File: src/rtl/or_pkg.sv
// Purpose : shared mode encodings and small decode helpers for the OR-reduce accumulator.
// Latency : n/a (types and constant functions only).
// Backpressure : n/a.
//
// Contents: mode_t (2-bit mode typedef), OR_PASS/NOR_PASS/OR_ACC/NOR_ACC,
//           is_acc() / is_nor() field decoders.
package or_pkg;

  typedef enum logic [1:0] {
    OR_PASS  = 2'b00,
    NOR_PASS = 2'b01,
    OR_ACC   = 2'b10,
    NOR_ACC  = 2'b11
  } mode_t;

  // bit 1 selects accumulate vs pass, bit 0 selects inverted output
  function automatic logic is_acc(input mode_t m);
    return m[1];
  endfunction

  function automatic logic is_nor(input mode_t m);
    return m[0];
  endfunction

endpackage

File: src/rtl/or_reduce_n.sv
// Purpose : bitwise OR of N W-bit channels packed into one bus.
// Latency : purely combinational, zero cycles.
// Backpressure : none; no handshake of its own.
//
// Ports: i_data  [N*W-1:0]  channel k at bits [k*W +: W]
//        o_red   [W-1:0]    OR of all channels
module or_reduce_n #(
  parameter int W = 8,
  parameter int N = 4
) (
  input  logic [N*W-1:0] i_data,
  output logic [W-1:0]   o_red
);

  always_comb begin
    o_red = '0;
    for (int k = 0; k < N; k++) begin
      o_red = o_red | i_data[k*W +: W];
    end
  end

endmodule

File: src/rtl/or_reduce_acc.sv
// Purpose : OR/NOR-reduce N channels per beat, either passing each beat or accumulating per packet.
// Latency : one cycle from accepted beat (pass, or last beat of a packet) to out_valid.
// Backpressure : in_ready = !out_valid || out_ready; a held result stalls input, no bubble on release.
//
// Ports: clk, rst_n (sync, active low)
//        in_valid/in_ready/in_data[N*W]/in_last/mode[2]  input beat handshake
//        out_valid/out_ready/out_data[W]/out_beats[CW]   registered result handshake
module or_reduce_acc
  import or_pkg::*;
#(
  parameter int W  = 8,
  parameter int N  = 4,
  parameter int CW = 8
) (
  input  logic           clk,
  input  logic           rst_n,
  input  logic           in_valid,
  output logic           in_ready,
  input  logic [N*W-1:0] in_data,
  input  logic           in_last,
  input  logic [1:0]     mode,
  output logic           out_valid,
  input  logic           out_ready,
  output logic [W-1:0]   out_data,
  output logic [CW-1:0]  out_beats
);

  localparam logic [CW-1:0] CNT_ONE = CW'(1);

  logic [W-1:0]  r_acc;
  logic [CW-1:0] r_cnt;
  mode_t         r_mode;
  logic          r_open;
  logic          r_out_vld;
  logic [W-1:0]  r_out_dat;
  logic [CW-1:0] r_out_beats;

  logic [W-1:0]  w_red;
  logic          w_accept;
  mode_t         w_mode;
  logic [W-1:0]  w_sum;
  logic [W-1:0]  w_res;
  logic [CW-1:0] w_cnt_inc;
  logic          w_emit;

  or_reduce_n #(.W(W), .N(N)) u_red (
    .i_data (in_data),
    .o_red  (w_red)
  );

  assign in_ready = !r_out_vld || out_ready;
  assign w_accept = in_valid && in_ready;

  // Mode is frozen while a packet is open; a fresh beat samples the live input.
  assign w_mode = r_open ? r_mode : mode_t'(mode);

  // r_acc/r_cnt are zero whenever no packet is open, so pass beats see red and a count of 1.
  assign w_sum     = is_acc(w_mode) ? (r_acc | w_red) : w_red;
  assign w_res     = is_nor(w_mode) ? ~w_sum : w_sum;
  assign w_cnt_inc = (&r_cnt) ? r_cnt : r_cnt + CNT_ONE;
  assign w_emit    = w_accept && (!is_acc(w_mode) || in_last);

  always_ff @(posedge clk) begin
    if (!rst_n) begin
      r_acc       <= '0;
      r_cnt       <= '0;
      r_mode      <= OR_PASS;
      r_open      <= 1'b0;
      r_out_vld   <= 1'b0;
      r_out_dat   <= '0;
      r_out_beats <= '0;
    end else begin
      if (w_emit) begin
        r_out_vld   <= 1'b1;
        r_out_dat   <= w_res;
        r_out_beats <= w_cnt_inc;
      end else if (out_ready) begin
        r_out_vld   <= 1'b0;
      end

      if (w_accept) begin
        if (!r_open) begin
          r_mode <= mode_t'(mode);
        end
        if (w_emit) begin
          r_acc  <= '0;
          r_cnt  <= '0;
          r_open <= 1'b0;
        end else begin
          r_acc  <= w_sum;
          r_cnt  <= w_cnt_inc;
          r_open <= 1'b1;
        end
      end
    end
  end

  assign out_valid = r_out_vld;
  assign out_data  = r_out_dat;
  assign out_beats = r_out_beats;

endmodule
File: config.mk
export PLATFORM = asap7
export DESIGN_NAME = or_reduce_acc
export DESIGN_NICKNAME = d
export VERILOG_FILES = /design/src/rtl/or_pkg.sv /design/src/rtl/or_reduce_n.sv /design/src/rtl/or_reduce_acc.sv
export SDC_FILE = /design/constraint.sdc
export NUM_CORES = 1
export LEC_CHECK = 0
export BUFFER_PORTS_ARGS = -buffer_cell BUFx2_ASAP7_75t_R
export CORE_MARGIN = 3
export CORE_UTILIZATION = 35
export CORNER = TC
export DETAILED_ROUTE_END_ITERATION = 8
export SLEW_MARGIN = 20
export SYNTH_ARGS = -nofsm -noshare
export SYNTH_HDL_FRONTEND = slang
export SYNTH_HIERARCHICAL = 1
export SYNTH_MINIMUM_KEEP_SIZE = 0
export SYNTH_SLANG_ARGS = --single-unit
File: constraint.sdc
# times in ps, capacitances in fF
create_clock -name clk -period 260 [get_ports clk]
set_input_delay 13 -clock clk [delete_from_list [all_inputs] [get_ports clk]]
set_output_delay 13 -clock clk [all_outputs]
set_load 3 [all_outputs]
* Word level (Yosys, flattened, before mapping)
Cells that the tools add are included.
Operators by class: add/subtract/negate cells 1, multiplexer cells 9, bitwise gates (word level) 5, reduce and logical (&&, ||, !) cells 8
Operators with widths (count):
- $mux 8 | 5
- $or 8x8->8 | 4
- $add 8x1->8 const B | 1
- $not 8->8 | 1
- $reduce_and 8->1 | 1
- $mux 1 | 3
- $logic_and 1x1->1 | 2
- $logic_not 1->1 | 2
- $logic_or 1x1->1 | 2
- $mux 2 | 1
- $reduce_bool 2->1 | 1
Storage, ports and cells: flip-flop bits (word level) 36, input port bits 39, output and inout port bits 18, logic and storage cells 30

* Depth between registers and ports, before layout
Gate-level depths: netlist (run 1).
depth after elaboration 7, mapped depth 7, depth with buffers taken out 5

* Modules after synthesis
Netlist (run 1), hierarchy kept.
Modules (own cells, without submodules):
- or_reduce_acc | times used 1, cells each 226, area each 27.906 um^2, seq. area each 10.498 um^2
- or_reduce_n | times used 1, cells each 8, area each 0.816 um^2, seq. area each 0.000 um^2

* Worst setup path before layout (run 1)
Ideal clock, no wire load.
path kind register -> register, start register r_open, end register r_out_beats[1] (netlist: out_beats[1]), setup time 18.8 ps, arrival 224.3 ps, data required time 241.2 ps, path slack 16.8 ps, cell stages (with the launch flop) 8, path buffers 3, period minus slack after synthesis 243.2 ps, path through DFFHQNx1 -> BUFx6f -> OR2x2 -> BUFx3 -> AO21x1 -> AND3x2 -> BUFx3 -> AO22x2
Between the ends: cells in the longest elaborated chain, start to end 4
Ends and longest elaborated chain:
- start, declared | RTL line or_reduce_acc.sv:33 | logic r_open;
- start signal, assigned | RTL line or_reduce_acc.sv:68 | r_open <= 1'b0;
- start signal, assigned | RTL line or_reduce_acc.sv:88 | r_open <= 1'b0;
- start signal, assigned | RTL line or_reduce_acc.sv:92 | r_open <= 1'b1;
- $mux 2
- $logic_not 1->1 | RTL line or_reduce_acc.sv:61 | assign w_emit = w_accept && (!is_acc(w_mode) || in_last);
- $logic_or 1x1->1 | RTL line or_reduce_acc.sv:61
- $logic_and 1x1->1 | RTL line or_reduce_acc.sv:61
- end signal, assigned | RTL line or_reduce_acc.sv:76 | r_out_beats <= w_cnt_inc;
- end, declared | RTL line or_reduce_acc.sv:36 | logic [CW-1:0] r_out_beats;
Every way passes these cells. A chain may end at the register's enable or synchronous reset.

* Final worst setup path (run 1)
start register r_open, end register r_out_dat[7] (netlist: out_data[7])
Between the ends: cells in the longest elaborated chain, start to end 4, elaborated cells on any way between the ends 7, those cells by class mux: 3; bitwise: 1; reduce/logical: 3
Ends and longest elaborated chain:
- $mux 2 *
- $mux 8 or $logic_not 1->1 (tied branches) | RTL line or_reduce_acc.sv:58, or_reduce_acc.sv:61
- $not 8->8 or $logic_or 1x1->1 (tied branches) | RTL line or_reduce_acc.sv:59, or_reduce_acc.sv:61
- $mux 8 or $logic_and 1x1->1 (tied branches) | RTL line or_reduce_acc.sv:59, or_reduce_acc.sv:61
- end signal, assigned | RTL line or_reduce_acc.sv:75 | r_out_dat <= w_res;
- end, declared | RTL line or_reduce_acc.sv:35 | logic [W-1:0] r_out_dat;
Every way passes the cells marked *; elsewhere a longest branch is shown, timed or not.

==> metrics.md, run 1 <==
| Metric | Value |
|---|---|
| Antenna Nets Post-Route | `0` |
| Instance count of the mapped netlist | `234` |
| # setup viols final | `0` |
| GRT Util Overall | `3.82%` |
| WP data required | `311 ps` |
| Worst-Skew Late Latency | `52 ps` |
| Final Max Tran Viols | `0` |
| Comb pwr share | `21.7%` |
| Hold Path Class | `in -> reg` |
| Setup Buffers After CTS | `0` |
| Setup_tns | `0 ps` |
| Internal Power | `251 uW` |
| WL M3 | `299 microns` |
| Crit-path cells | `OR2x2 -> OA211x2 -> AO22x1 -> AO22x2` |
| Routed length on M4 | `106 microns` |
| Ys flop type | `DFFHQNx1` |
| Syn Nets | `273` |
| Yosys Warn Count | `33` |
| Switching power | `93.1 uW` |
| Initial drt markers | `49` |
| Synth top cells by count | `INVx1, DFFHQNx1, AO21x1, AO22x2, OR3x1` |
| Kind of critical path | `reg -> reg` |
| # Max-Cap Violations | `0` |
| Core Area | `77.9 sq um` |
| Die area | `227 sq um` |
| Max Root-Sink Buffers | `2` |
| Detail Placement HPWL | `559 microns` |
| Fraction of layout cells with a size suffix above 1 | `42.7%` |
| Clock network power share | `26.7%` |
| Placed cell area | `34.6 sq um` |
| Tmin final | `249 ps` |
| Avg WL per Cell | `1.97 microns` |
| Synth Cell Area | `28.7 sq um` |
| RSZ-0062 raised after global routing | `false` |
| Root buffer cell | `BUFx2` |
| Worst Setup Start Kind | `register` |
| M2 Wirelength | `237 microns` |
| First-pass GRT wire length | `1100 microns` |
| Cell variety after synth | `24` |
| WL final | `716 microns` |
| H-tree depth | `2` |
| Non-Filler Instances | `364` |
| Crit. End Element | `register` |
| Die Span Y | `15.1 microns` |
| Worst Hold Margin | `10.6 ps` |
| Setup WS pre-CTS | `14.4 ps` |
| FP Rows | `32` |
| Final worst path period share | `95.9%` |
| Largest cells by area after synthesis | `DFFHQNx1, AO21x1, AO22x2` |
| Sequential share of the synthesized area | `36.5%` |
| Via density per instance | `6.42` |
| Share of async-settable or async-resettable flops after synthesis | `0%` |
| Yosys top cell by area | `DFFHQNx1` |
| PnR worst setup slack | `10.8 ps` |
| Status | `completed` |
| First-pass iteration count of the detailed router | `4` |
| Critical path's slowest cell | `DFFHQNx1` |
| Leakage | `31.2 nW` |
| Sequential share of power | `51.6%` |
| Vias in the first global route | `2202` |
| CTS clk-pin slew, worst paths | `31 ps` |
| Share of Yosys cell area claimed by the top area cell type | `36.5%` |
| Largest net degree at the start of global routing | `24` |
| Total number of vias | `2337` |
| Power density over cell area | `9720 nW/um^2` |
| Critical path buffer and inverter count | `0` |
| Maximum VDD drop | `0.00220 V` |
| Placed cells | `354` |
| Initial Util | `36.9%` |
| Layout Skew | `4.40 ps` |
| Crit Path Max Fanout | `17` |
| Fmax | `4010 MHz` |
| Syn avg cell area | `0.123 sq um` |
| Port bufs | `56` |
| Sw Share | `27.0%` |
| Layout overhead on the synthesized area | `23.3%` |
| Nets@finish | `339` |
| Count leader, synth | `INVx1` |
| Antenna Cells | `0` |
| CTS Buf Count | `5` |
| CP top delay family | `compound AO/OA/AOI/OAI gates` |
| Drc violations | `0` |
| GP Congestion | `0.501` |
| Final hold violations | `0` |
| CTS tree | `done` |
| Die Wd | `15.1 microns` |
| Slew HR | `72.8%` |
| Synth Register Bits | `36` |
| Post-route cell area | `35.4 sq um` |
| I/O Pins | `57` |
| Remaining Overflow, GRT | `0` |
| Slowest stage delay, CP | `80 ps` |
| Tightest Pin Transition | `87.0 ps` |
| WP data arrival | `300 ps` |
| Clk sinks | `36` |
==> area by class of cell <==
| cell class | instances | area [sq um] |
|---|---|---|
| Fill cell | 424 | 42.5 |
| Clock buffer | 7 | 0.642 |
| Timing Repair Buffer | 72 | 5.44 |
| Inverter | 37 | 1.62 |
| Multi-Input combinational cell | 148 | 15.4 |
| Tap cell | 64 | 1.87 |
| Sequential cell | 36 | 10.5 |
==> worst paths after layout <==
check | depth (start not counted) | slack (ps) | to | from
min reg2reg | 1 | 58 | r_mode[0]$_SDFFE_PN0P_ | r_mode[0]$_SDFFE_PN0P_
min | 3 | 11 | out_beats[0]$_SDFFE_PN0P_ | rst_n
max | 4 | 11 | out_data[7]$_SDFFE_PN0P_ | r_open$_SDFFE_PN0P_
max reg2reg | 4 | 11 | out_data[7]$_SDFFE_PN0P_ | r_open$_SDFFE_PN0P_
==> cell usage in the layout, fill, tap and decap left out, drive strengths merged <==
cell type,instances
OA211,11
OR2,7
OA21,6
OAI21,1
AO32,7
AND3,3
DFFHQN,36
AOI211,1
OR4,11
AO21,30
OR3,12
AOI21,11
NAND2,7
NOR2,8
XNOR2,1
AO22,21
AND2,11
INV,37
BUF,79
==> through the flow <==
stage               utilization [%]  power, mW
floorplan                         -      0.238
global placement               44.4      0.259
detailed placement             44.4      0.259
CTS                            45.5      0.348
global route                   45.5      0.356
finish                         45.5      0.344
==> metal layers <==
metal | GRT usage (%) | vias to the layer above | share of wire (%)
M2 | 7.03 | 1199 | 33
M5 | 2.70 | 0 | 10
M4 | 2.55 | 40 | 15
M1 | - | 954 | -
M7 | 0 | - | 0
M6 | 0 | 0 | 0
M3 | 6.70 | 144 | 42
==> tightest hold or removal path: stages <==
cell,delay [ps]
BUFx2,15
BUFx2,30
AND3x1,21
==> cell families after synthesis <==
kind of cell,synth area share [%]
compound gates,34.3
buf+inv,9.95
flops,36.5
simple gates,18.7
xor+xnor,0.558
==> state kept, by name, summed over array words and instances (netlist names) <==
name / flops
out_beats: 8
out_data: 8
r_acc: 8
r_cnt: 8
r_mode: 2
out_valid: 1
r_open: 1
==> power groups by stage <==
stage                     clock network [mW]  logic (mW)  registers [mW]
after floorplan                            0      0.0544           0.184
after global placement                     0      0.0741           0.185
after detailed placement                   0      0.0745           0.185
after CTS                             0.0944      0.0756           0.178
after global routing                  0.0989      0.0791           0.178
final                                 0.0920      0.0748           0.178
==> timing repair <==
action,CTS,global route
hold buffers,3,0
gates resized for setup,0,0
hold endpoints to repair,5,0
Power figures use the tool's default switching activity.
==> run 2: changes to the inputs <==
--- a/config.mk
+++ b/config.mk
@@ -10,9 +10,8 @@
 export CORE_UTILIZATION = 35
 export CORNER = TC
 export DETAILED_ROUTE_END_ITERATION = 8
+export HOLD_SLACK_MARGIN = 3.0
 export SLEW_MARGIN = 20
 export SYNTH_ARGS = -nofsm -noshare
 export SYNTH_HDL_FRONTEND = slang
-export SYNTH_HIERARCHICAL = 1
-export SYNTH_MINIMUM_KEEP_SIZE = 0
 export SYNTH_SLANG_ARGS = --single-unit
==> run 2 against run 1 <==
  * First-iteration DRC count is 63% lower
  * Clock skew up 1.2 ps
  * Area after synthesis is 5.5% lower
  * Count of clock-buffer cells in the layout down 2
  * Clock power shrank 10%
  * Power shrank 3.7%
  * Final area is 3.3% lower
  * Synthesized cell count fell by 12%
  * Global-route usage is 0.40 points lower
  * Largest power group unchanged
  * Highest routed layer unchanged
==> metrics.md, run 2 <==
| Metric | Value |
|---|---|
| GRT Util Overall | `3.42%` |
| Final hold violations | `0` |
| Maximum VDD drop | `0.00291 V` |
| Setup_tns | `0 ps` |
| Synth top cells by count | `DFFHQNx1, INVx1, AO21x1, AND2x2, OAI22x1` |
| First-pass iteration count of the detailed router | `4` |
| Remaining Overflow, GRT | `0` |
| Antenna Cells | `0` |
| Reg-to-reg setup timing slack | `9 ps` |
| Die Wd | `14.8 microns` |
| Largest net degree at the start of global routing | `20` |
| # setup viols final | `0` |
| Die Span Y | `14.8 microns` |
| Tightest Pin Transition | `71.0 ps` |
| Root buffer cell | `BUFx2` |
| Reg-to-Reg End | `out_data[7]$_SDFFE_PN0P_` |
| Power density over cell area | `9690 nW/um^2` |
| I/O Pins | `57` |
| RSZ-0062 raised after global routing | `false` |
| Leakage | `30.8 nW` |
| Initial drt markers | `18` |
| Ys flop type | `DFFHQNx1` |
| Yosys top cell by area | `DFFHQNx1` |
| WP data required | `298 ps` |
| Layout overhead on the synthesized area | `26.2%` |
| Worst-Skew Late Latency | `54 ps` |
| Initial Util | `37.1%` |
| R2R Path Start | `out_valid$_SDFFE_PN0P_` |
| Commonest non-fill, non-tap cell in the layout | `BUFx2` |
| Reg2Reg Depth | `5` |
| WP data arrival | `289 ps` |
| Hold Path Class | `in -> reg` |
| First-pass GRT wire length | `934 microns` |
| Filler cells | `379` |
| Hold Crit Start | `in_data[26]` |
| Count leader, synth | `DFFHQNx1` |
| Critical path buffer and inverter count | `1` |
| PnR worst setup slack | `8.57 ps` |
| Slew HR | `77.8%` |
| Crit-path cells | `OA21x2 -> OA211x2 -> OR3x1 -> BUFx6f -> OAI22x1` |
| Drc violations | `0` |
| Detail Placement HPWL | `509 microns` |
| Setup WS pre-CTS | `6.80 ps` |
| Die area | `219 sq um` |
| Fraction of layout cells with a size suffix above 1 | `44.4%` |
| Clk sinks | `36` |
| Most frequent cells in the layout | `BUFx2, DFFHQNx1, INVx1, AO21x1, BUFx3` |
| Syn avg cell area | `0.131 sq um` |
| Antenna Nets Post-Route | `0` |
| Synth Cell Area | `27.1 sq um` |
| Share of async-settable or async-resettable flops after synthesis | `0%` |
| Crit. End Element | `register` |
| Core Area | `73.2 sq um` |
| Vias in the first global route | `1962` |
| Tmin final | `251 ps` |
| Share of Yosys cell area claimed by the top area cell type | `38.7%` |
| Status | `completed` |
| Yosys Warn Count | `1` |
| CTS Buf Count | `5` |
| Avg WL per Cell | `1.78 microns` |
| Port bufs | `56` |
| # Max-Cap Violations | `0` |
| Hold Path Depth | `5` |
| Placed cells | `328` |
| Hold Path End | `out_data[2]$_SDFFE_PN0P_` |
| Critical path's slowest cell | `DFFHQNx1` |
| Cell variety after synth | `26` |
| Kind of critical path | `reg -> reg` |
| Worst Setup Start Kind | `register` |
| Slowest stage delay, CP | `59 ps` |
| GP Congestion | `0.528` |
| Non-Filler Instances | `341` |
| CTS clk-pin slew, worst paths | `38 ps` |
| Layout Skew | `5.59 ps` |
| Syn Nets | `246` |
| WL final | `608 microns` |
| Via density per instance | `5.67` |
| Sequential share of the synthesized area | `38.7%` |
| Crit Path Max Fanout | `8` |
| CP top delay family | `compound AO/OA/AOI/OAI gates` |
| Instance count of the mapped netlist | `207` |
| Critical path origin | `out_valid$_SDFFE_PN0P_` |
| Worst Hold Margin | `13.9 ps` |
| CTS tree | `done` |
| Final worst path period share | `96.7%` |
| Fmax | `3980 MHz` |
| Max Root-Sink Buffers | `2` |
| Synth Register Bits | `36` |
| Final Max Tran Viols | `0` |
| H-tree depth | `2` |
| Nets@finish | `317` |
| FP Rows | `31` |
| Total number of vias | `1935` |
| Largest cells by area after synthesis | `DFFHQNx1, OAI22x1, AO21x1` |
run 2: per-layer routing:
| layer | part of all wire [%] | wire length [microns] | global-route usage [%] |
|---|---|---|---|
| M5 | 9.9 | 60 | 1.93 |
| M4 | 14 | 84 | 3.02 |
| M2 | 33 | 201 | 5.66 |
| M3 | 43 | 262 | 6.33 |
| M7 | 0 | 0 | 0 |
| M6 | 0 | 0 | 0 |
run 2: cell type report:
class,count,area [sq um],area share [%]
multi-input combinational,123,13.6,39.7
tap,62,1.81,5.28
clock inverter,3,0.219,0.638
sequential,36,10.5,30.6
inverter,33,1.44,4.21
clock buffer,5,0.365,1.06
timing repair buffer,79,6.33,18.5
run 2: worst max path at each step:
| stage | cells after the start | slack [ps] | endpoint |
|---|---|---|---|
| floorplan | 7 | -0.8 | out_beats[0]$_SDFFE_PN0P_ |
| global route | 5 | 0.1 | out_data[7]$_SDFFE_PN0P_ |
| finish | 5 | 9 | out_data[7]$_SDFFE_PN0P_ |
| CTS | 7 | 2 | out_beats[0]$_SDFFE_PN0P_ |
| global placement | 7 | 9 | out_beats[0]$_SDFFE_PN0P_ |
| detailed placement | 7 | 7 | out_beats[0]$_SDFFE_PN0P_ |
run 2: logic make-up (layout without fill, tap and decap cells):
group           Yosys count  count (layout)  synth area share (%)
buf+inv                  48             120                  11.2
flops                    36              36                  38.7
xor+xnor                 11              11                  6.50
simple gates             50              50                  17.3
compound gates           62              62                  26.3
run 2: timing repair:
action / 4_1_cts / 5_1_grt
setup buffers: 0 / 1
endpoints found under the hold margin: 2 / 1
gates resized for setup: 0 / 2
hold buffers: 3 / 1
endpoints found under the setup margin: 0 / 16
run 2: where the power goes:
group          switching, mW  internal (mW)
logic                 0.0340         0.0376
clock network         0.0584         0.0244
registers            0.00474          0.173
run 2: stage by stage:
step | area (sq um) | utilization (%) | total power, mW
2_1_floorplan | 27.1 | - | 0.235
3_3_place_gp | 33.2 | 45.4 | 0.255
3_5_place_dp | 33.2 | 45.4 | 0.255
4_1_cts | 34.0 | 46.5 | 0.333
5_1_grt | 34.3 | 46.8 | 0.343
6_report | 34.3 | 46.8 | 0.332
run 2: worst reg2reg max path, stage delays in order, from the launching register on:
cell	delay [ps]
DFFHQNx1	59
OA21x2	28
OA211x2	40
OR3x1	55
BUFx6f	36
OAI22x1	19
==> run 3: changes to the inputs <==
--- a/config.mk
+++ b/config.mk
@@ -9,6 +9,8 @@
 export CORE_MARGIN = 3
 export CORE_UTILIZATION = 35
 export CORNER = TC
+export CTS_BUF_LIST = BUFx4_ASAP7_75t_R BUFx8_ASAP7_75t_R BUFx16f_ASAP7_75t_R
+export CTS_CLUSTER_DIAMETER = 8
 export DETAILED_ROUTE_END_ITERATION = 8
 export HOLD_SLACK_MARGIN = 3.0
 export SLEW_MARGIN = 20
==> run 3 against run 2 <==
  * Via count fell by 0.36%
  * Maximum frequency rose by 1.7%
  * Critical path depth rose by 2
  * Die area did not move
  * Sequential cell count did not move
  * Highest routed layer unchanged
==> metrics.md, run 3 (same netlist as run 2, synthesis figures left out) <==
| Metric | Value |
|---|---|
| Status | `completed` |
| Comb pwr share | `20.7%` |
| Antenna Cells | `0` |
| Worst Setup Start Kind | `register` |
| Nets@finish | `317` |
| Reg-to-reg setup timing slack | `13 ps` |
| First-pass GRT wire length | `938 microns` |
| Max Root-Sink Buffers | `2` |
| WL final | `604 microns` |
| Detail Placement HPWL | `509 microns` |
| Final Max Tran Viols | `0` |
| Clk sinks | `36` |
| Sequential share of power | `51.2%` |
| Setup_tns | `0 ps` |
| CTS tree | `done` |
| Non-Filler Instances | `341` |
| Hold Path Class | `in -> reg` |
| Worst-Skew Late Latency | `56 ps` |
| CTS Buf Count | `5` |
| Fmax | `4040 MHz` |
| Drc violations | `0` |
| GRT Util Overall | `3.43%` |
| Footprint of the multi-input gates | `13.6 sq um` |
| Avg WL per Cell | `1.77 microns` |
| Port bufs | `56` |
| Sw Share | `27.9%` |
| Internal Power | `250 uW` |
| Initial Util | `37.1%` |
| Storage cell area | `10.5 sq um` |
| Hold Path End | `r_cnt[0]$_SDFFE_PN0P_` |
| Initial drt markers | `22` |
| RSZ-0062 raised after global routing | `false` |
| Layout Skew | `3.55 ps` |
| Reg-to-Reg End | `out_beats[6]$_SDFFE_PN0P_` |
| Fraction of layout cells with a size suffix above 1 | `44.8%` |
| CTS clk-pin slew, worst paths | `23 ps` |
| Final hold violations | `0` |
| Hold Crit Start | `rst_n` |
| Root buffer cell | `BUFx4` |
| Tmin final | `247 ps` |
| GP Congestion | `0.528` |
| Slew HR | `82.0%` |
| Clock network power share | `28.1%` |
| Die Wd | `14.8 microns` |
| Maximum VDD drop | `0.00285 V` |
| WP data arrival | `297 ps` |
| First-pass iteration count of the detailed router | `3` |
| Routed length on M4 | `83 microns` |
| Remaining Overflow, GRT | `0` |
| WP data required | `310 ps` |
| Filler cells | `380` |
| Final worst path period share | `95.1%` |
| Reg2Reg Depth | `7` |
| I/O Pins | `57` |
| Layout overhead on the synthesized area | `26.8%` |
| # Max-Cap Violations | `0` |
| H-tree depth | `2` |
| Hold Path Depth | `4` |
| Most frequent cells in the layout | `BUFx2, DFFHQNx1, INVx1, AO21x1, BUFx3` |
| Power density over cell area | `10100 nW/um^2` |
| Via density per instance | `5.65` |
| Crit Path Max Fanout | `17` |
| Tightest Pin Transition | `57.6 ps` |
| M2 Wirelength | `200 microns` |
| R2R Path Start | `out_valid$_SDFFE_PN0P_` |
| Antenna Nets Post-Route | `0` |
| Worst Hold Margin | `7.88 ps` |
| Switching power | `96.9 uW` |
| Vias in the first global route | `1971` |
| # setup viols final | `0` |
| Core Area | `73.2 sq um` |
| Die area | `219 sq um` |
| FP Rows | `31` |
| Commonest non-fill, non-tap cell in the layout | `BUFx2` |
| Kind of critical path | `reg -> reg` |
| Placed cells | `328` |
| Largest net degree at the start of global routing | `20` |
| Crit. End Element | `register` |
| Die Span Y | `14.8 microns` |
| WL M3 | `262 microns` |
| Total number of vias | `1928` |
| Leakage | `31.1 nW` |
run 3: cell types whose count changed in the layout (fill, tap and decap cells not counted):
cell   before  now
OR3x2       0    1
BUFx4       0    5
OR3x1       4    3
BUFx2      65   60
run 3: repair_timing:
item	in CTS	in global routing
gates resized for setup	0	3
hold buffers	4	0
endpoints found under the setup margin	0	17
endpoints found under the hold margin	2	0
setup buffers	0	1
run 3: power by group through the flow:
stage / combinational, mW / sequential (mW) / clock (mW)
2_1_floorplan: 0.0502 / 0.185 / 0
3_3_place_gp: 0.0700 / 0.185 / 0
3_5_place_dp: 0.0704 / 0.185 / 0
4_1_cts: 0.0718 / 0.178 / 0.0999
5_1_grt: 0.0758 / 0.178 / 0.105
6_report: 0.0718 / 0.178 / 0.0977
run 3: layer usage:
metal  track usage (%)  share of wire [%]
M4                3.09                 14
M3                6.33                 43
M5                1.93                9.6
M7                   0                  0
M6                   0                  0
M2                5.66                 33
run 3: worst max-delay path by stage:
| stage | to | from | slack, ps | cells after the start |
|---|---|---|---|---|
| 2_1_floorplan | out_beats[0]$_SDFFE_PN0P_ | r_open$_SDFFE_PN0P_ | -0.8 | 7 |
| 3_3_place_gp | out_beats[0]$_SDFFE_PN0P_ | out_valid$_SDFFE_PN0P_ | 9 | 7 |
| 6_report | out_beats[6]$_SDFFE_PN0P_ | out_valid$_SDFFE_PN0P_ | 13 | 7 |
| 5_1_grt | out_beats[0]$_SDFFE_PN0P_ | r_open$_SDFFE_PN0P_ | 4 | 7 |
| 4_1_cts | out_beats[0]$_SDFFE_PN0P_ | out_valid$_SDFFE_PN0P_ | 2 | 7 |
| 3_5_place_dp | out_beats[0]$_SDFFE_PN0P_ | out_valid$_SDFFE_PN0P_ | 7 | 7 |
run 3: through the flow:
| step | area [sq um] | utilization [%] | total power, mW | worst slack [ps] |
|---|---|---|---|---|
| after CTS | 34.3 | 46.8 | 0.350 | 1.81 |
| after floorplan | 27.1 | - | 0.235 | -0.806 |
| final | 34.4 | 47.0 | 0.347 | 12.7 |
| after detailed placement | 33.2 | 45.4 | 0.255 | 6.80 |
| after global placement | 33.2 | 45.4 | 0.255 | 8.64 |
| after global routing | 34.4 | 47.0 | 0.359 | 3.61 |
run 3: cell type report:
cell class | instances | area share (%)
multi-input cells | 123 | 39.6
flip-flops and latches | 36 | 30.5
repair buffers | 79 | 18.4
well taps | 62 | 5.25
inverters | 33 | 4.19
clock buffers | 5 | 1.48
clock inverters | 3 | 0.635
run 3: worst max-delay path, stage by stage, from the launching register on:
cell      delay, ps
DFFHQNx1         55
OA21x2           28
OA211x2          40
BUFx6f           25
OR2x6            30
NAND2x2          11
BUFx10           30
OAI22x1          15
